This design was run with modified .lib files in place of the original ASAP7 PDK's. Gate delays, capacitances and power were changed (see the excerpt below), so these are not the results of the original ASAP7. The PDK's .lef, .gds and wire RC files are unchanged.

==> src/rtl/approx_prod_accum.sv <==
// rtl/approx_prod_accum.sv - saturating burst accumulator for approximate 4-bit products
module approx_prod_accum #(
  parameter int ACC_W = 12,
  parameter int LEN_W = 4
) (
  input  logic             clk,
  input  logic             rst,
  input  logic             in_valid,
  output logic             in_ready,
  input  logic [3:0]       in_p,
  input  logic             in_last,
  output logic             out_valid,
  input  logic             out_ready,
  output logic [ACC_W-1:0] out_sum,
  output logic [LEN_W-1:0] out_count,
  output logic             out_sat,
  output logic             out_trunc
);

  typedef enum logic {ST_ACC, ST_DONE} state_t;

  state_t           state_q, state_d;
  logic [ACC_W-1:0] acc_q, acc_d;
  logic [LEN_W-1:0] cnt_q, cnt_d;
  logic             sat_q, sat_d;
  logic             trunc_q, trunc_d;
  logic [ACC_W-1:0] out_sum_q, out_sum_d;
  logic [LEN_W-1:0] out_count_q, out_count_d;
  logic             out_sat_q, out_sat_d;
  logic             out_trunc_q, out_trunc_d;

  logic [ACC_W:0]   sum_ext;
  logic [ACC_W-1:0] acc_new;
  logic [LEN_W-1:0] cnt_inc;
  logic             term_max;

  always_comb begin
    state_d     = state_q;
    acc_d       = acc_q;
    cnt_d       = cnt_q;
    sat_d       = sat_q;
    trunc_d     = trunc_q;
    out_sum_d   = out_sum_q;
    out_count_d = out_count_q;
    out_sat_d   = out_sat_q;
    out_trunc_d = out_trunc_q;

    // acc never exceeds all-ones and in_p <= 15, so the carry bit alone flags overflow
    sum_ext  = {1'b0, acc_q} + {{(ACC_W-3){1'b0}}, in_p};
    acc_new  = sum_ext[ACC_W] ? {ACC_W{1'b1}} : sum_ext[ACC_W-1:0];
    cnt_inc  = cnt_q + {{(LEN_W-1){1'b0}}, 1'b1};
    term_max = (cnt_inc == {LEN_W{1'b1}});

    if (state_q == ST_ACC) begin
      if (in_valid) begin
        acc_d = acc_new;
        cnt_d = cnt_inc;
        sat_d = sat_q | sum_ext[ACC_W];
        if (in_last || term_max) begin
          trunc_d     = trunc_q | (term_max & ~in_last);
          state_d     = ST_DONE;
          out_sum_d   = acc_new;
          out_count_d = cnt_inc;
          out_sat_d   = sat_q | sum_ext[ACC_W];
          out_trunc_d = trunc_q | (term_max & ~in_last);
        end
      end
    end else begin
      if (out_ready) begin
        acc_d   = '0;
        cnt_d   = '0;
        sat_d   = 1'b0;
        trunc_d = 1'b0;
        state_d = ST_ACC;
      end
    end
  end

  always_ff @(posedge clk or posedge rst) begin
    if (rst) begin
      state_q     <= ST_ACC;
      acc_q       <= '0;
      cnt_q       <= '0;
      sat_q       <= 1'b0;
      trunc_q     <= 1'b0;
      out_sum_q   <= '0;
      out_count_q <= '0;
      out_sat_q   <= 1'b0;
      out_trunc_q <= 1'b0;
    end else begin
      state_q     <= state_d;
      acc_q       <= acc_d;
      cnt_q       <= cnt_d;
      sat_q       <= sat_d;
      trunc_q     <= trunc_d;
      out_sum_q   <= out_sum_d;
      out_count_q <= out_count_d;
      out_sat_q   <= out_sat_d;
      out_trunc_q <= out_trunc_d;
    end
  end

  // Handshake outputs decode only the state flop, so out_ready never reaches in_ready
  assign in_ready  = (state_q == ST_ACC);
  assign out_valid = (state_q == ST_DONE);
  assign out_sum   = out_sum_q;
  assign out_count = out_count_q;
  assign out_sat   = out_sat_q;
  assign out_trunc = out_trunc_q;

endmodule

==> config.mk <==
export PLATFORM = asap7
export DESIGN_NAME = approx_prod_accum
export DESIGN_NICKNAME = d
export VERILOG_FILES = /design/src/rtl/approx_prod_accum.sv
export SDC_FILE = /design/constraint.sdc
export NUM_CORES = 1
export LEC_CHECK = 0
export BUFFER_PORTS_ARGS = -buffer_cell BUFx2_ASAP7_75t_R
export CORE_ASPECT_RATIO = 0.8
export CORE_MARGIN = 1.2
export CORE_UTILIZATION = 55
export CORNER = TC
export CTS_CLUSTER_SIZE = 24
export DETAILED_ROUTE_END_ITERATION = 10
export HOLD_SLACK_MARGIN = 12.0
export PLACE_DENSITY = 0.83
export REMOVE_ABC_BUFFERS = 1
export SYNTH_ARGS = -nofsm -noshare
export SYNTH_HDL_FRONTEND = slang
export SYNTH_SLANG_ARGS = --single-unit
export TC_NLDM_LIB_FILES = /design/modified/asap7sc7p5t_AO_RVT_TT_nldm_211120.lib /design/modified/asap7sc7p5t_INVBUF_RVT_TT_nldm_220122.lib /design/modified/asap7sc7p5t_OA_RVT_TT_nldm_211120.lib /design/modified/asap7sc7p5t_SIMPLE_RVT_TT_nldm_211120.lib /design/modified/asap7sc7p5t_SEQ_RVT_TT_nldm_220123.lib
==> constraint.sdc <==
# times in ps, capacitances in fF
create_clock -name clk -period 1010 [get_ports clk]
set_input_delay 50.5 -clock clk [delete_from_list [all_inputs] [get_ports clk]]
set_output_delay 50.5 -clock clk [all_outputs]
set_load 5 [all_outputs]
==> asap7_excerpts/config.mk <==
# Excerpt of asap7/config.mk
# A value set with ?= is a default, which the design's own settings replace.
export DONT_USE_CELLS          = *x1p*_ASAP7* *xp*_ASAP7*
export DONT_USE_CELLS          += SDF* ICG*
export IO_PLACER_H             ?= M4
export IO_PLACER_V             ?= M5
export PLACE_DENSITY ?= 0.60
export MIN_ROUTING_LAYER       ?= M2
export MIN_CLK_ROUTING_LAYER   ?= M4
export MAX_ROUTING_LAYER       ?= M7
==> asap7_excerpts/tech.lef <==
# Excerpt of asap7/lef/asap7_tech_1x_201209.lef
LAYER M2
  TYPE ROUTING ;
  DIRECTION HORIZONTAL ;
  WIDTH 0.018 ;
  PITCH 0.045 0.036 ;
END M2
LAYER M3
  TYPE ROUTING ;
  DIRECTION VERTICAL ;
  PITCH 0.036 ;
  WIDTH 0.018 ;
END M3
LAYER M4
  TYPE ROUTING ;
  DIRECTION HORIZONTAL ;
  PITCH 0.048 ;
  WIDTH 0.024 ;
END M4
LAYER M5
  TYPE ROUTING ;
  DIRECTION VERTICAL ;
  PITCH 0.048 ;
  WIDTH 0.024 ;
END M5
LAYER M6
  TYPE ROUTING ;
  DIRECTION HORIZONTAL ;
  PITCH 0.064 ;
  WIDTH 0.032 ;
END M6
LAYER M7
  TYPE ROUTING ;
  DIRECTION VERTICAL ;
  PITCH 0.064 ;
  WIDTH 0.032 ;
  TYPE ROUTING ;
  DIRECTION VERTICAL ;
END M7
# Excerpt of asap7/lef/asap7sc7p5t_28_R_1x_220121a.lef
SITE asap7sc7p5t
  CLASS CORE ;
  SIZE 0.054 BY 0.270 ;
END asap7sc7p5t
==> asap7_excerpts/setRC.tcl <==
# Excerpt of asap7/setRC.tcl
# Resistance in kohm and capacitance in fF, per um of wire. Final timing uses extracted values instead.
set_layer_rc -layer M2 -resistance 4.62311E-02 -capacitance 1.84542E-01
set_layer_rc -layer M3 -resistance 3.63251E-02 -capacitance 1.53955E-01
set_layer_rc -layer M4 -resistance 2.03083E-02 -capacitance 1.89434E-01
set_layer_rc -layer M5 -resistance 1.93005E-02 -capacitance 1.71593E-01
set_layer_rc -layer M6 -resistance 1.18619E-02 -capacitance 1.76146E-01
set_layer_rc -layer M7 -resistance 1.25311E-02 -capacitance 1.47030E-01
set_wire_rc -signal -resistance 3.23151E-02 -capacitance 1.73323E-01
set_wire_rc -clock -resistance 5.13971E-02 -capacitance 1.44549E-01
==> asap7_excerpts/modified/cells.lib <==
/* Modified .lib (not the original ASAP7 values) */
/* Excerpt of the modified library that the flow read. It holds, for a selection of cell families,
   the type with the most instances after synthesis of run 1. It also covers part of the worst setup
   path after layout of run 1. Delay tables are given for some arcs of that path, cut to the rows
   and columns near its slews and loads. Where several tables fit an arc's edges, the slowest sets
   its delay; tables that set no delay on this path are left out. Further tables are examples, with
   their first few index points only. All files have the units and conditions of the first.
   Everything else is left out. */
/* /design/modified/asap7sc7p5t_AO_RVT_TT_nldm_211120.lib (modified) */
library (asap7sc7p5t_AO_RVT_TT_nldm_211120) {
  delay_model : table_lookup;
  capacitive_load_unit (1,ff);
  leakage_power_unit : "1pW";
  time_unit : "1ps";
  voltage_unit : "1V";
  nom_voltage : 0.7;
  lu_table_template (delay_template_7x7_x1) {
    variable_1 : input_net_transition;
    variable_2 : total_output_net_capacitance;
  }
  power_lut_template (power_template_7x7_x1) {
    variable_1 : input_transition_time;
    variable_2 : total_output_net_capacitance;
  }
  cell (AO211x2_ASAP7_75t_R) {
    area : 0.23328;
    pin (Y) {
      direction : output;
      function : "(A1 * A2) + (B) + (C)";
      max_capacitance : 92.16;
      timing () {
        related_pin : "A2";
        timing_sense : positive_unate;
        timing_type : combinational;
        cell_fall (delay_template_7x7_x1) {
          index_1 ("20, 40");
          index_2 ("5.76, 11.52, 23.04");
          values ( \
            "48.7082, 62.1055, 87.4369", \
            "53.4826, 66.9748, 92.3023" \
          );
        }
      }
    }
    pin (A1) {
      direction : input;
      capacitance : 0.986071;
    }
    pin (A2) {
      direction : input;
      capacitance : 0.929105;
    }
    pin (B) {
      direction : input;
      capacitance : 0.893946;
    }
    pin (C) {
      direction : input;
      capacitance : 0.937257;
    }
  }
  cell (AO21x1_ASAP7_75t_R) {
    area : 0.08748;
    leakage_power () {
      value : 149.24;
    }
    pin (Y) {
      direction : output;
      function : "(A1 * A2) + (B)";
      max_capacitance : 46.08;
      internal_power () {
        related_pin : "B";
        when : "(!A1 * !A2)";
        rise_power (power_template_7x7_x1) {
          index_1 ("5, 10, 20");
          index_2 ("0.72, 1.44");
          values ( \
            "0.172833, 0.179765", \
            "0.16572, 0.17226", \
            "0.15875, 0.164262" \
          );
        }
      }
    }
    pin (A1) {
      direction : input;
      capacitance : 0.606067;
    }
    pin (A2) {
      direction : input;
      capacitance : 0.621322;
    }
    pin (B) {
      direction : input;
      capacitance : 0.622103;
    }
  }
}
/* /design/modified/asap7sc7p5t_INVBUF_RVT_TT_nldm_220122.lib (modified) */
library (asap7sc7p5t_INVBUF_RVT_TT_nldm_211120) {
  lu_table_template (delay_template_7x7_x1) {
    variable_1 : input_net_transition;
    variable_2 : total_output_net_capacitance;
  }
  power_lut_template (power_template_7x7_x1) {
    variable_1 : input_transition_time;
    variable_2 : total_output_net_capacitance;
  }
  cell (BUFx2_ASAP7_75t_R) {
    area : 0.0729;
    leakage_power () {
      value : 275.581;
    }
    pin (Y) {
      direction : output;
      function : "A";
      max_capacitance : 92.16;
      timing () {
        related_pin : "A";
        timing_sense : positive_unate;
        timing_type : combinational;
        cell_rise (delay_template_7x7_x1) {
          index_1 ("5, 10, 20");
          index_2 ("1.44, 2.88, 5.76");
          values ( \
            "24.1661, 28.8975, 37.4235", \
            "26.7029, 31.3349, 40.0171", \
            "31.3129, 35.9761, 44.4645" \
          );
        }
      }
    }
    pin (A) {
      direction : input;
      capacitance : 0.534279;
    }
  }
  cell (INVx1_ASAP7_75t_R) {
    area : 0.04374;
    leakage_power () {
      value : 107.945;
    }
    pin (Y) {
      direction : output;
      function : "!A";
      max_capacitance : 46.08;
      timing () {
        related_pin : "A";
        timing_sense : negative_unate;
        timing_type : combinational;
        cell_fall (delay_template_7x7_x1) {
          index_1 ("40, 80, 160");
          index_2 ("0.72, 1.44, 2.88");
          values ( \
            "14.1978, 19.0702, 26.304", \
            "18.5725, 25.3782, 35.5204", \
            "24.0948, 33.4256, 47.4711" \
          );
        }
      }
      internal_power () {
        related_pin : "A";
        rise_power (power_template_7x7_x1) {
          index_1 ("5, 10");
          index_2 ("0.72, 1.44, 2.88");
          values ( \
            "0.209111, 0.214582, 0.218278", \
            "0.199928, 0.205089, 0.20667" \
          );
        }
      }
    }
    pin (A) {
      direction : input;
      capacitance : 0.440149;
    }
  }
}
/* /design/modified/asap7sc7p5t_OA_RVT_TT_nldm_211120.lib (modified) */
library (asap7sc7p5t_OA_RVT_TT_nldm_211120) {
  lu_table_template (delay_template_7x7_x1) {
    variable_1 : input_net_transition;
    variable_2 : total_output_net_capacitance;
  }
  cell (OAI21x1_ASAP7_75t_R) {
    area : 0.11664;
    leakage_power () {
      value : 168.102;
    }
    pin (Y) {
      direction : output;
      function : "(!A1 * !A2) + (!B)";
      max_capacitance : 46.08;
      timing () {
        related_pin : "A1";
        timing_sense : negative_unate;
        timing_type : combinational;
        cell_rise (delay_template_7x7_x1) {
          index_1 ("5, 10, 20");
          index_2 ("0.72, 1.44");
          values ( \
            "19.2168, 24.5174", \
            "22.0384, 27.3922", \
            "27.8911, 33.5228" \
          );
        }
      }
    }
    pin (A1) {
      direction : input;
      capacitance : 0.901044;
    }
    pin (A2) {
      direction : input;
      capacitance : 0.771523;
    }
    pin (B) {
      direction : input;
      capacitance : 1.01306;
    }
  }
}
/* /design/modified/asap7sc7p5t_SIMPLE_RVT_TT_nldm_211120.lib (modified) */
library (asap7sc7p5t_SIMPLE_RVT_TT_nldm_211120) {
  lu_table_template (delay_template_7x7_x1) {
    variable_1 : input_net_transition;
    variable_2 : total_output_net_capacitance;
  }
  cell (AND2x2_ASAP7_75t_R) {
    area : 0.08748;
    leakage_power () {
      value : 272.611;
    }
    pin (Y) {
      direction : output;
      function : "(A * B)";
      max_capacitance : 92.16;
      timing () {
        related_pin : "A";
        timing_sense : positive_unate;
        timing_type : combinational;
        cell_rise (delay_template_7x7_x1) {
          index_1 ("5, 10, 20");
          index_2 ("1.44, 2.88");
          values ( \
            "23.3497, 27.6554", \
            "24.8052, 29.0979", \
            "27.5792, 31.8645" \
          );
        }
      }
    }
    pin (A) {
      direction : input;
      capacitance : 0.512326;
    }
    pin (B) {
      direction : input;
      capacitance : 0.557901;
    }
  }
  cell (FAx1_ASAP7_75t_R) {
    area : 0.20412;
    leakage_power () {
      value : 227.042;
    }
    pin (CON) {
      direction : output;
      function : "(!A * !B) + (!A * !CI) + (!B * !CI)";
      max_capacitance : 46.08;
      timing () {
        related_pin : "CI";
        timing_sense : negative_unate;
        timing_type : combinational;
        when : "(!A * B)";
        cell_rise (delay_template_7x7_x1) {
          index_1 ("20, 40, 80");
          index_2 ("0.72, 1.44");
          values ( \
            "39.2535, 49.2708", \
            "50.1206, 60.4926", \
            "65.3495, 79.3222" \
          );
        }
      }
    }
    pin (SN) {
      direction : output;
      function : "(A * B * !CI) + (A * !B * CI) + (!A * B * CI) + (!A * !B * !CI)";
      max_capacitance : 46.08;
    }
    pin (A) {
      direction : input;
      capacitance : 1.69907;
    }
    pin (B) {
      direction : input;
      capacitance : 1.85694;
    }
    pin (CI) {
      direction : input;
      capacitance : 1.38985;
    }
  }
  cell (NAND2x1_ASAP7_75t_R) {
    area : 0.08748;
    leakage_power () {
      value : 144.152;
    }
    pin (Y) {
      direction : output;
      function : "(!A) + (!B)";
      max_capacitance : 46.08;
      timing () {
        related_pin : "B";
        timing_sense : negative_unate;
        timing_type : combinational;
        cell_fall (delay_template_7x7_x1) {
          index_1 ("40, 80");
          index_2 ("0.72, 1.44, 2.88, 5.76");
          values ( \
            "16.1296, 21.124, 28.9589, 40.9434", \
            "19.9764, 26.7349, 37.5255, 53.8139" \
          );
        }
      }
    }
    pin (A) {
      direction : input;
      capacitance : 0.871361;
    }
    pin (B) {
      direction : input;
      capacitance : 0.871491;
    }
  }
  cell (NOR2x1_ASAP7_75t_R) {
    area : 0.08748;
    leakage_power () {
      value : 152.637;
    }
    pin (Y) {
      direction : output;
      function : "(!A * !B)";
      max_capacitance : 46.08;
      timing () {
        related_pin : "A";
        timing_sense : negative_unate;
        timing_type : combinational;
        cell_fall (delay_template_7x7_x1) {
          index_1 ("80, 160, 320");
          index_2 ("2.88, 5.76, 11.52");
          values ( \
            "62.7453, 84.3828, 118.338", \
            "85.0989, 114.716, 159.623", \
            "115.611, 155.82, 216.238" \
          );
        }
      }
    }
    pin (A) {
      direction : input;
      capacitance : 0.961306;
    }
    pin (B) {
      direction : input;
      capacitance : 0.976493;
    }
  }
  cell (NOR2x2_ASAP7_75t_R) {
    area : 0.1458;
    pin (Y) {
      direction : output;
      function : "(!A * !B)";
      max_capacitance : 92.16;
      timing () {
        related_pin : "B";
        timing_sense : negative_unate;
        timing_type : combinational;
        cell_rise (delay_template_7x7_x1) {
          index_1 ("40, 80");
          index_2 ("5.76, 11.52");
          values ( \
            "46.3953, 65.7982", \
            "60.8702, 86.3891" \
          );
        }
      }
    }
    pin (A) {
      direction : input;
      capacitance : 1.85356;
    }
    pin (B) {
      direction : input;
      capacitance : 1.9688;
    }
  }
  cell (OR3x1_ASAP7_75t_R) {
    area : 0.08748;
    leakage_power () {
      value : 122.495;
    }
    pin (Y) {
      direction : output;
      function : "(A) + (B) + (C)";
      max_capacitance : 46.08;
      timing () {
        related_pin : "A";
        timing_sense : positive_unate;
        timing_type : combinational;
        cell_rise (delay_template_7x7_x1) {
          index_1 ("5, 10, 20");
          index_2 ("0.72, 1.44");
          values ( \
            "17.03, 20.9472", \
            "19.1749, 23.0847", \
            "22.8549, 26.7741" \
          );
        }
      }
    }
    pin (A) {
      direction : input;
      capacitance : 0.437717;
    }
    pin (B) {
      direction : input;
      capacitance : 0.409266;
    }
    pin (C) {
      direction : input;
      capacitance : 0.409478;
    }
  }
  cell (TIEHIx1_ASAP7_75t_R) {
    area : 0.04374;
    leakage_power () {
      value : 0.955748;
    }
    pin (H) {
      direction : output;
      function : "1";
    }
  }
  cell (XNOR2x2_ASAP7_75t_R) {
    area : 0.16038;
    leakage_power () {
      value : 340.613;
    }
    pin (Y) {
      direction : output;
      function : "(A * B) + (!A * !B)";
      max_capacitance : 92.16;
      timing () {
        related_pin : "A";
        timing_sense : positive_unate;
        timing_type : combinational;
        when : "B";
        cell_rise (delay_template_7x7_x1) {
          index_1 ("5, 10");
          index_2 ("1.44, 2.88");
          values ( \
            "24.5785, 28.7265", \
            "25.8744, 30.0219" \
          );
        }
      }
    }
    pin (A) {
      direction : input;
      capacitance : 0.807304;
    }
    pin (B) {
      direction : input;
      capacitance : 0.780489;
    }
  }
}
/* /design/modified/asap7sc7p5t_SEQ_RVT_TT_nldm_220123.lib (modified) */
library (asap7sc7p5t_SEQ_RVT_TT_nldm_220123) {
  lu_table_template (delay_template_7x7) {
    variable_1 : input_net_transition;
    variable_2 : total_output_net_capacitance;
  }
  power_lut_template (passive_power_template_7x1) {
    variable_1 : input_transition_time;
  }
  cell (DFFASRHQNx1_ASAP7_75t_R) {
    area : 0.37908;
    leakage_power () {
      value : 536.712;
    }
    pin (QN) {
      direction : output;
      function : "IQN";
      max_capacitance : 46.08;
      timing () {
        related_pin : "CLK";
        timing_sense : non_unate;
        timing_type : rising_edge;
        cell_fall (delay_template_7x7) {
          index_1 ("40, 80");
          index_2 ("1.44, 2.88, 5.76");
          values ( \
            "132.253, 149.71, 175.506", \
            "148.032, 165.494, 191.297" \
          );
        }
      }
    }
    pin (CLK) {
      direction : input;
      capacitance : 0.439754;
      internal_power () {
        when : "(!D * !RESETN * !SETN * !QN)";
        rise_power (passive_power_template_7x1) {
          index_1 ("5, 10, 20");
          values ( \
            "0.272354, 0.26939, 0.264413" \
          );
        }
      }
    }
    pin (D) {
      direction : input;
      capacitance : 0.533595;
    }
    pin (RESETN) {
      direction : input;
      capacitance : 0.7028;
    }
    pin (SETN) {
      direction : input;
      capacitance : 1.02548;
    }
    ff (IQN,IQNN) {
      clear : "!SETN";
      clocked_on : "CLK";
      next_state : "!D";
      preset : "!RESETN";
    }
  }
}
# results with the modified .lib
---- Yosys cells after proc, flatten, opt, wreduce, memory -nomap -nowiden ----
Cells that the tools add are included.
storage, ports and cells
  register bits ........................... 37
  logic and storage cells ................. 41
cells by class
  equal/unequal tests ..................... 2
  bitwise operators ....................... 5
  reductions and logical operators ........ 6
  multiplexer cells ....................... 17
  add/subtract/negate cells ............... 2
operator list
  cell                                                           number
  12-bit two-way mux                                             4
  12-bit by 4-bit adder with 13-bit output                       1
  4-bit two-way mux                                              3
  1-bit two-way mux                                              10
  3-bit AND reduction                                            2
  4-bit by 1-bit adder with 4-bit output, second input constant  1
  4-bit equality test, second input constant                     1
  2-bit nonzero test                                             2
  2-bit != test, second input constant                           1
  1-bit NOT                                                      2
  1-bit bitwise OR                                               2
  2-bit AND reduction                                            1
  1-bit AND                                                      1
  1-bit logical OR                                               1

---- Logic depth before layout (Yosys ltp) ----
Gate-level depths: netlist of run 1.
  depth in word-level cells ............... 7
  gate-level depth with buffers ........... 10

---- Least setup slack after synthesis of run 1 ----
Ideal clock, no wire load.
  path type ............................... register to register
  from .................................... register acc_q[0]
  to ...................................... register out_sum_q[4], in the netlist out_sum[4]
  path slack .............................. 446.3 ps
  arrival time ............................ 517.8 ps
  clock period less this slack ............ 563.7 ps
  stages on the path, launching flop included .. 11
  setup time .............................. 45.9 ps
  path through ............................ DFFASRHQNx1 INVx1 NAND2x1 FAx1 INVx1 MAJx2 AO211x2 NOR2x2 BUFx3 NOR2x1 AOI22x1
between the ends
  word-level cells in the longest chain between the ends .. 2
ends and longest elaborated chain
  element                                   line  RTL
  start, declared                           23    logic [ACC_W-1:0] acc_q, acc_d;
  start signal, assigned                    82    acc_q <= '0;
  start signal, assigned                    92    acc_q <= acc_d;
  12-bit by 4-bit adder with 13-bit output  49    sum_ext = {1'b0, acc_q} + {{(ACC_W-3){1'b0}}, in_p};
  12-bit two-way mux                        50    acc_new = sum_ext[ACC_W] ? {ACC_W{1'b1}} : sum_ext[ACC_W-1:0];
  end signal, assigned                      96    out_sum_q <= out_sum_d;
  end, declared                             27    logic [ACC_W-1:0] out_sum_q, out_sum_d;
Every way passes these cells.
A chain may end at the register's enable or synchronous reset.

---- Worst setup path in the final report of run 1 ----
  from .................................... register acc_q[0]
  to ...................................... register out_sum_q[6], in the netlist out_sum[6]
The elaborated chain is that of the path after synthesis.

---- Cells and area after synthesis of run 1, for the excerpt's cell types ----
cells by type
  cell type                      number  area (um^2)
  INVx1                          39      1.706
  DFFASRHQNx1                    37      14.026
  AO21x1                         20      1.750
  OAI21x1                        14      1.633
  OR3x1                          11      0.962
  BUFx2                          10      0.729
  AND2x2                         9       0.787
  XNOR2x2                        7       1.123
  NAND2x1                        5       0.437
  NOR2x1                         5       0.437
  AO211x2                        1       0.233
  FAx1                           1       0.204
  NOR2x2                         1       0.146
  TIEHIx1                        1       0.044
  types not in the excerpt (19)  66      7.859
  total                          227     32.076

---- Cell delays on the worst setup path of the routed design of run 1 ----
With extracted wires. A load is pins plus wire; the timer also models wire resistance, so a delay can differ from the table's value at that load.
start of the path
  path type ............................... register to register
  launch clock arrival .................... 77.6 ps
arc by arc
  cell type    arc        transitions   wire delay to the input (ps)  input transition (ps)  load (fF)  cell delay (ps)
  DFFASRHQNx1  CLK -> QN  rise -> fall  0.0                           48.7                   2.08       143.4
  INVx1        A -> Y     fall -> rise  0.1                           63.4                   3.49       39.8
  NAND2x1      B -> Y     rise -> fall  0.2                           49.0                   1.49       22.6
  FAx1         CI -> CON  fall -> rise  0.1                           26.8                   1.41       52.7
  INVx1        A -> Y     rise -> fall  0.1                           92.1                   0.96       21.7
  MAJx2        C -> Y     fall -> fall  0.1                           25.7                   2.19       59.3
  AO211x2      A2 -> Y    fall -> fall  0.2                           29.1                   9.41       58.8
  NOR2x2       B -> Y     fall -> rise  0.9                           52.7                   10.75      69.0
  NOR2x1       A -> Y     rise -> fall  0.6                           99.4                   4.85       84.1
  AOI22x1      B1 -> Y    fall -> rise  0.4                           96.9                   0.63       36.8
end of the path
  arrival time ............................ 668.7 ps
  required time ........................... 1052.0 ps
  path slack .............................. 383.3 ps

# results with the modified .lib
==> impl_metrics.py, run 1 <==
metrics = {
    "cts": {
        "path_clk_slew_ps": 50,
        "cts_setup_buffers": 0,
        "cts_max_path_buffers": 2,
        "root_buffer": "BUFx2",
        "cts.repair.resized": 0,
        "ctsHtreeMaxLevel": 2,
        "hold_buffers": 6,
        "clk_latency_ps": 78,
        "cts.sinks": 37,
        "cts_made_buffers": 5,
        "tritoncts": "done",
    },
    "worst_setup_path": {
        "cpPeakStageDelay_ps": 143,
        "critPathTopFamily": "simple AND/OR/NAND/NOR gates",
        "start_kind": "register",
        "critPathSlowestCell": "DFFASRHQNx1",
        "cp_max_fo": 15,
        "path_class": "reg2reg",
        "cp.required_ps": 1052,
        "critPathArrivalTime_ps": 669,
        "cp-end-kind": "register",
        "cpMostUsedCell": "INVx1",
        "cp_num_buf_inv": 2,
        "path_cells": "INVx1 > NAND2x1 > FAx1 > INVx1 > MAJx2 > AO211x2 > NOR2x2 > NOR2x1 > AOI22x1",
    },
    "run_status": {
        "status": "complete, no violations",
    },
    "global_routing": {
        "grt_usage": 0.0736,
        "grt_overflow": 0,
        "grt_use_m2": 0.179,
        "grtUsagem4": 0.0318,
        "grtUsagem3": 0.132,
        "busiest_layer": "M2",
        "grt_pass1_vias": 2071,
        "grt_max_degree": 38,
        "grt_pass1_wl_um": 979,
    },
    "final_layout": {
        "seq_area_um2": 14.0,
        "fill_cells": 300,
        "n_antenna_cell": 0,
        "multiInputGateArea_um2": 15.3,
        "final_common_cell": "BUFx2",
        "area_growth_pct": 17.9,
        "final_nets": 305,
        "drive_above_1_share": 0.287,
        "final_cell_mix": "BUFx2 (40), INVx1 (39), DFFASRHQNx1 (37), TIEHIx1 (37), AO21x1 (20)",
    },
    "timing": {
        "finalSetupTns_ps": 0,
        "min_period_ps": 627,
        "relSlewSlack": 0.337,
        "worst_pin_slew_ps": 212,
        "timing.final.crit_share": 0.620,
        "setup_violations": 0,
        "rsz0062_at_grt": "no",
        "hold_viol_final": 0,
        "max_freq_ghz": 1.60,
        "layout_setup_ws_ps": 383,
        "fin_skew_ps": 7.88,
        "drv_slew": 0,
    },
    "die": {
        "die_y_um": 9.23,
        "fp.dieW_um": 10.9,
        "dieArea_um2": 101,
        "core_area_um2": 54.9,
        "rows": 24,
        "start_util": 0.584,
        "io_pins": 29,
    },
    "power_and_ir_drop": {
        "irDropWorstVdd_uv": 1090,
        "p_leak_nw": 39.2,
        "power.density_nw_per_um2": 4880,
    },
    "detailed_routing": {
        "wl_per_cell_um": 1.69,
        "viasPerCell": 6.65,
        "drc": 0,
        "routed_wl_um": 581,
        "drtAntennaViolNets": 0,
        "vias": 2287,
        "first_iter_violations": 37,
        "drt-pass1-iter-count": 4,
    },
    "synth": {
        "synthCells": 227,
        "yosys_warnings": 1,
        "synth_area_um2": 32.1,
        "synth_cell_types": 33,
        "ys_seq_elements": 37,
        "synth.avg_cell_area_um2": 0.141,
        "synth-seq-area-share": 0.437,
    },
    "worst_hold_path": {
        "hp-class": "in2reg",
    },
    "placed_design": {
        "place_ws_ps": 402,
        "place_hpwl_um": 428,
        "place.gp.congestion": 0.542,
        "io_buffer_count": 28,
    },
    "run": {
        "cap_violations": 0,
    },
}
==> stage by stage <==
step	hold WS [ps]	instance area [um^2]	std cells	power, mW	utilization
floorplan	45.5	32.7	251	0.143	-
global placement	79.7	36.4	329	0.159	0.662
detailed placement	80.3	36.4	329	0.160	0.662
CTS	12.0	37.7	343	0.185	0.687
global route	14.5	37.8	344	0.191	0.688
finish	16.6	37.8	344	0.184	0.688
==> tightest hold or removal path, cell delays in order <==
cell and delay [ps]:
BUFx2 19, BUFx2 27, AND3x1 30, AOI21x1 12
==> metal layers <==
layer / routed length [um] / vias to the layer above
M7: 0 / -
M6: 0 / 0
M5: 13 / 0
M4: 75 / 16
M3: 263 / 149
M2: 229 / 1254
M1: - / 868
==> cell type report <==
cell class              instances  share of cell area
multi-input cells             137               0.405
flip-flops and latches         37               0.371
repair buffers                 37              0.0721
inverters                      40              0.0474
tie cells                      37              0.0428
well taps                      48              0.0370
clock buffers                   6              0.0143
clock inverters                 2              0.0104
==> flip-flops by register name, indices dropped and copies added, names as in the netlist <==
signal     flops
out_count      4
acc_q         12
out_sum       12
sat_q          1
out_valid      1
cnt_q          4
trunc_q        1
out_sat        1
out_trunc      1
==> logic make-up after synthesis <==
group,Yosys count,synth area share
compound gates,73,0.263
fa+ha+maj,2,0.0105
other cells,1,0.00136
simple gates,54,0.164
flops,37,0.437
buf+inv,52,0.0841
xor+xnor,8,0.0400
==> where the power goes <==
| part | switching, mW | internal, mW |
|---|---|---|
| Combinational | 0.0449 | 0.0491 |
| Sequential | 0.00983 | 0.0547 |
| Clock | 0.0147 | 0.0112 |
| Total | 0.0694 | 0.115 |
==> cells in the mapped netlist, drive strengths merged <==
cell type / instances / area, um^2
AO31: 2 / 0.467
DFFASRHQN: 37 / 14.0
TIEHI: 1 / 0.0437
AO32: 7 / 0.816
AOI211: 1 / 0.175
OA21: 10 / 1.02
AOI21: 7 / 0.816
XNOR2: 7 / 1.12
NAND2: 5 / 0.437
AO22: 1 / 0.131
XOR2: 1 / 0.160
NOR2: 6 / 0.583
AND4: 1 / 0.102
OAI22: 3 / 0.437
OR3: 11 / 0.962
OR4: 9 / 0.948
AND3: 6 / 0.525
AOI22: 5 / 0.729
OR2: 3 / 0.262
MAJ: 1 / 0.131
AO211: 1 / 0.233
AND2: 9 / 0.787
OA211: 2 / 0.233
OAI21: 14 / 1.63
INV: 40 / 1.79
AO21: 20 / 1.75
NOR3: 4 / 0.642
FA: 1 / 0.204
BUF: 12 / 0.904
==> final timing paths <==
path                            depth (start not counted)           end         from  slack, ps
worst max-delay path                                    9    out_sum[6]     acc_q[0]        383
worst min-delay path                                    4     out_trunc      in_last         17
worst max register to register                          9    out_sum[6]     acc_q[0]        383
worst min register to register                          1   out_sum[11]  out_sum[11]        105
max in group asynchronous                               5      acc_q[4]          rst        919
min in group asynchronous                               5  out_count[2]          rst         33
(Power assumes the default switching activity.)
==> run 2: changes to the inputs <==
Settings changed: ABC_AREA set to 1.
Clock period 1010 ps to 620 ps, I/O delays scaled along.
# results with the modified .lib
==> run 2 against run 1 <==
Final area decreased by 0.85%. Worst setup slack worse by 280 ps. Via count shrank 11%. Clock skew fell by 1.2 ps. Synthesized cell count did not move. Clock power grew 42%. Power is 57% higher.
==> impl_metrics.py, run 2 <==
metrics = {
    "run_status": {
        "status": "complete, no violations",
    },
    "cts": {
        "ctsHtreeMaxLevel": 2,
        "root_buffer": "BUFx2",
        "cts_max_path_buffers": 2,
        "cts_made_buffers": 5,
        "clk_latency_ps": 76,
        "cts.sinks": 37,
        "path_clk_slew_ps": 44,
        "tritoncts": "done",
    },
    "global_routing": {
        "grt_pass1_vias": 1969,
        "grt_pass1_wl_um": 893,
        "grt_max_degree": 38,
        "grt_usage": 0.0693,
        "grt_overflow": 0,
    },
    "final_layout": {
        "fin_cells": 354,
        "final_cell_area_um2": 37.5,
        "final_nets": 316,
        "final_cell_mix": "INVx1 (46), BUFx2 (43), NAND2x1 (40), DFFASRHQNx1 (37), TIEHIx1 (37)",
        "final_common_cell": "INVx1",
        "n_antenna_cell": 0,
        "drive_above_1_share": 0.245,
        "area_growth_pct": 19.5,
        "fill_cells": 292,
    },
    "die": {
        "start_util": 0.578,
        "core_area_um2": 54.2,
        "rows": 24,
        "io_pins": 29,
        "dieArea_um2": 99.2,
        "fp.dieW_um": 10.8,
        "die_y_um": 9.15,
    },
    "placed_design": {
        "place.gp.congestion": 0.554,
        "place_hpwl_um": 401,
        "io_buffer_count": 28,
        "placed_cells": 337,
        "dpl-instance-area_um2": 36.2,
    },
    "synth": {
        "synth.avg_cell_area_um2": 0.138,
        "synth_flop_cell": "DFFASRHQNx1",
        "yosys_warnings": 1,
        "synth_top_cell_area_share": 0.447,
        "synth_area_um2": 31.4,
        "synth_cell_types": 28,
        "yosysTopAreaCell": "DFFASRHQNx1",
        "synth_area_leaders": "DFFASRHQNx1 (45%), NAND2x1 (11%), INVx1 (6.3%), NOR2x1 (5.9%), AO21x1 (4.2%)",
        "ys_seq_elements": 37,
        "yosysMostFrequentCell": "INVx1",
        "ys_async_sr_fraction": 1.00,
        "synth-seq-area-share": 0.447,
        "synthTopCellsByCount": "INVx1 (45), NAND2x1 (40), DFFASRHQNx1 (37)",
        "synthCells": 227,
    },
    "detailed_routing": {
        "drtAntennaViolNets": 0,
        "drt-pass1-iter-count": 2,
        "m4_length_um": 48,
        "wl_per_cell_um": 1.50,
        "vias": 2041,
        "first_iter_violations": 4,
        "viasPerCell": 5.77,
        "wl_m3_um": 258,
        "routed_wl_um": 530,
        "routedLengthm2_um": 209,
        "drc": 0,
    },
    "worst_setup_path": {
        "cp.required_ps": 662,
        "critPathArrivalTime_ps": 557,
        "cp_num_buf_inv": 1,
        "cp_max_fo": 10,
        "cpPeakStageDelay_ps": 146,
        "cp-end-kind": "register",
        "path_cells": "INVx1 > NAND2x1 > FAx1 > NAND2x1 > AOI21x1 > NAND3x2 > NAND2x1 > NAND2x1 > NAND2x1",
        "cpMostUsedCell": "NAND2x1",
        "critPathSlowestCell": "DFFASRHQNx1",
        "start_kind": "register",
        "path_class": "reg2reg",
        "critPathTopFamily": "simple AND/OR/NAND/NOR gates",
    },
    "timing": {
        "relSlewSlack": 0.539,
        "hold_viol_final": 0,
        "rsz0062_at_grt": "no",
        "min_period_ps": 515,
        "timing.final.crit_share": 0.830,
        "finalSetupTns_ps": 0,
        "max_freq_ghz": 1.94,
        "worst_pin_slew_ps": 148,
        "setup_violations": 0,
        "drv_slew": 0,
        "fin_skew_ps": 6.64,
    },
    "power_and_ir_drop": {
        "power.density_nw_per_um2": 7730,
        "p_leak_nw": 40.2,
        "irDropWorstVdd_uv": 1720,
    },
    "run": {
        "cap_violations": 0,
    },
    "worst_hold_path": {
        "hp-class": "in2async",
    },
}
## run 2: cell count changes after synthesis, sizes merged, moves of 8 or more
cell,before,now
OA21,10,2
OAI21,14,4
NAND2,5,41
NOR2,6,23
INV,40,48
OR4,9,0
## run 2: worst min-delay path, cell delays in order
cell and delay, ps:
BUFx2 21, BUFx2 25, BUFx2 25, INVx1 8
BUFx3 68
## run 2: cells by family (layout without fill, tap and decap cells)
kind of cell               count (synthesis)  after routing  share of synthesized area
xor gates and xnor gates                  14             14                     0.0716
adders and majority gates                  1              1                    0.00651
AOI/OAI and AO/OA                         38             38                      0.132
buffers and inverters                     53             96                     0.0851
other                                      1             37                    0.00139
and+or+nand+nor                           83             83                      0.256
DFF                                       37             37                      0.447
## run 2: final timing paths
check                           slack, ps      start  depth (start not counted)            to
worst max-delay path                  105   acc_q[0]                          9    out_sum[7]
worst min-delay path                   17        rst                          5  out_count[1]
min in group clk                       21   in_valid                          4      cnt_q[0]
max in group asynchronous             549        rst                          5    out_sum[6]
worst min register to register        110  out_trunc                          1     out_trunc
worst max register to register        105   acc_q[0]                          9    out_sum[7]
## run 2: repair_timing
action                                  CTS  global route
resized for setup                         0             0
hold endpoints to repair                 45             0
endpoints found under the setup margin    0             0
hold buffers                             10             0
setup buffers                             0             0
## run 2: routing by layer
layer / share of wire / track usage
M4: 0.091 / 0.0269
M6: 0 / 0
M3: 0.49 / 0.138
M2: 0.39 / 0.150
M7: 0 / 0
M5: 0.026 / 0.0214
## run 2: area by class of cell
class	count	area (um^2)	share of cell area
multi-input combinational	136	14.6	0.390
sequential	37	14.0	0.374
timing repair buffer	41	3.09	0.0825
inverter	48	2.14	0.0572
tie	37	1.62	0.0432
tap	48	1.40	0.0373
clock buffer	6	0.539	0.0144
clock inverter	1	0.0437	0.00117
## run 2: where the power goes
group | total (mW) | internal (mW) | switching [mW]
Combinational | 0.151 | 0.0780 | 0.0729
Sequential | 0.102 | 0.0867 | 0.0152
Clock | 0.0367 | 0.0154 | 0.0213
Total | 0.290 | 0.180 | 0.109
## run 2: metrics by stage
| stage | setup slack (ps) | hold WS (ps) | power (mW) | util |
|---|---|---|---|---|
| after global placement | 120 | 57.0 | 0.252 | 0.667 |
| after detailed placement | 118 | 57.8 | 0.254 | 0.667 |
| final | 105 | 17.4 | 0.290 | 0.691 |
| after floorplan | 70.5 | 26.0 | 0.229 | - |
| after global routing | 82.3 | 15.8 | 0.301 | 0.691 |
| after CTS | 111 | 17.5 | 0.291 | 0.691 |
==> run 3: changes to the inputs <==
Settings changed: CORE_UTILIZATION 55 to 53, PLACE_DENSITY 0.83 to 0.84.
Clock period 620 ps to 470 ps, I/O delays scaled along.
# results with the modified .lib
==> run 3 against run 2 <==
The flow now finishes with violations (negative setup slack). Critical path type unchanged. Worst setup slack worse by 110 ps. Power is 41% higher. Combinational power is 44% higher. Critical endpoint is now out_sum[6]. Register-to-register slack worse by 110 ps. Largest power group unchanged. Critical path depth is 1 higher. Core utilization is 1.1 points higher.
==> impl_metrics.py, run 3 (synthesis results as in run 2) <==
metrics = {
    "die": {
        "io_pins": 29,
        "rows": 24,
        "core_area_um2": 55.3,
        "fp.dieW_um": 11,
        "dieArea_um2": 102,
        "start_util": 0.567,
        "die_y_um": 9.28,
    },
    "worst_setup_path": {
        "cp_num_buf_inv": 2,
        "worstRegToRegCells": 10,
        "path_cells": "INVx1 > NAND2x1 > FAx1 > NAND2x1 > AOI21x1 > BUFx6f > NAND2x2 > XOR2x2 > NAND2x2 > AO21x1",
        "cp-end-kind": "register",
        "critPathSlowestCell": "DFFASRHQNx1",
        "critPathTopFamily": "flip-flops",
        "path_class": "reg2reg",
        "cp.required_ps": 517,
        "reg2reg_from": "acc_q[0]",
        "critPathArrivalTime_ps": 520,
        "r2r_end": "out_sum[6]",
        "rrSetupSlack_ps": -3,
        "cp_max_fo": 5,
        "cpPeakStageDelay_ps": 130,
        "start_kind": "register",
    },
    "global_routing": {
        "grt_pass1_vias": 2097,
        "grt_overflow": 0,
        "grt_pass1_wl_um": 919,
        "grt_max_degree": 38,
        "grt_usage": 0.0693,
    },
    "run_status": {
        "status": "finished with violations",
        "failed_checks": "negative setup slack",
    },
    "power_and_ir_drop": {
        "irDropWorstVdd_uv": 2190,
        "p_leak_nw": 44.1,
        "power.density_nw_per_um2": 10500,
        "p_total_mw": 0.407,
    },
    "worst_hold_path": {
        "whs_endpoint": "acc_q[0]",
        "hp-class": "in2reg",
        "hp-start": "in_valid",
        "hold-path-cell-count": 5,
    },
    "run": {
        "cap_violations": 0,
    },
    "detailed_routing": {
        "viasPerCell": 5.70,
        "drt-pass1-iter-count": 3,
        "routed_wl_um": 543,
        "wl_per_cell_um": 1.48,
        "drtAntennaViolNets": 0,
        "drc": 0,
        "vias": 2087,
        "first_iter_violations": 36,
    },
    "final_layout": {
        "drive_above_1_share": 0.283,
        "final_common_cell": "INVx1",
        "final_util": 0.702,
        "final_cell_mix": "INVx1 (45), BUFx2 (44), NAND2x1 (38), DFFASRHQNx1 (37), TIEHIx1 (37)",
        "final_nets": 327,
        "area_growth_pct": 23.8,
        "final_cell_area_um2": 38.8,
        "n_antenna_cell": 0,
    },
    "timing": {
        "max_freq_ghz": 2.12,
        "layout_setup_ws_ps": -2.67,
        "setup_violations": 3,
        "rsz0062_at_grt": "yes",
        "worst_pin_slew_ps": 148,
        "finalSetupTns_ps": -5.48,
        "timing.final.crit_share": 1.01,
        "drv_slew": 0,
        "relSlewSlack": 0.538,
        "min_period_ps": 473,
        "fin_skew_ps": 9.03,
        "hold_viol_final": 0,
    },
    "cts": {
        "ctsHtreeMaxLevel": 2,
        "tritoncts": "done",
        "root_buffer": "BUFx2",
        "cts.sinks": 37,
        "path_clk_slew_ps": 43,
        "cts_made_buffers": 5,
        "clk_latency_ps": 78,
        "cts_max_path_buffers": 2,
    },
    "placed_design": {
        "dpl-instance-area_um2": 36.8,
        "place.gp.congestion": 0.541,
        "place_ws_ps": -7.40,
        "place_hpwl_um": 380,
        "io_buffer_count": 28,
    },
}
[run 3: metal layers]
layer,track usage,wire length (um)
M2,0.147,207
M3,0.141,271
M5,0.0224,16
M7,0,0
M6,0,0
M4,0.0265,48
[run 3: tightest hold or removal path: stages]
cell     delay (ps)
BUFx2            21
BUFx2            26
AND2x2           24
INVx2            15
OAI22x1          20
[run 3: cell type report]
class	count	area (um^2)
Clock buffer	7	0.714
Clock inverter	1	0.0729
Sequential cell	37	14.0
Tap cell	48	1.40
Fill cell	293	16.5
Tie cell	37	1.62
Inverter	48	2.14
Timing Repair Buffer	52	4.10
Multi-Input combinational cell	136	14.7
[run 3: where the power goes]
group          internal, mW  total, mW  switching, mW
registers             0.114      0.132         0.0176
clock network        0.0289     0.0587         0.0298
logic                 0.115      0.217          0.102
[run 3: repair_timing]
action / in CTS / in global routing
setup buffers: 2 / 2
pin swaps: 6 / 7
endpoints found under the setup margin: 10 / 26
hold endpoints to repair: 45 / 0
resized for setup: 1 / 1
hold buffers: 11 / 0
[run 3: worst max-delay path by stage]
| stage | start | to | slack (ps) | cells after the start |
|---|---|---|---|---|
| after floorplan | out_valid | out_trunc | -79 | 6 |
| after global placement | acc_q[1] | out_sum[9] | 3 | 7 |
| after detailed placement | acc_q[1] | out_sum[9] | -7 | 7 |
| after CTS | acc_q[0] | out_sum[6] | -5 | 10 |
| after global routing | acc_q[0] | out_sum[6] | -28 | 10 |
| final | acc_q[0] | out_sum[6] | -3 | 10 |
[run 3: stage by stage]
| step | std cells | hold WS (ps) |
|---|---|---|
| after floorplan | 258 | 18.5 |
| after global placement | 343 | 47.2 |
| after detailed placement | 343 | 47.7 |
| after CTS | 364 | 12.3 |
| after global routing | 366 | 13.0 |
| final | 366 | 15.9 |
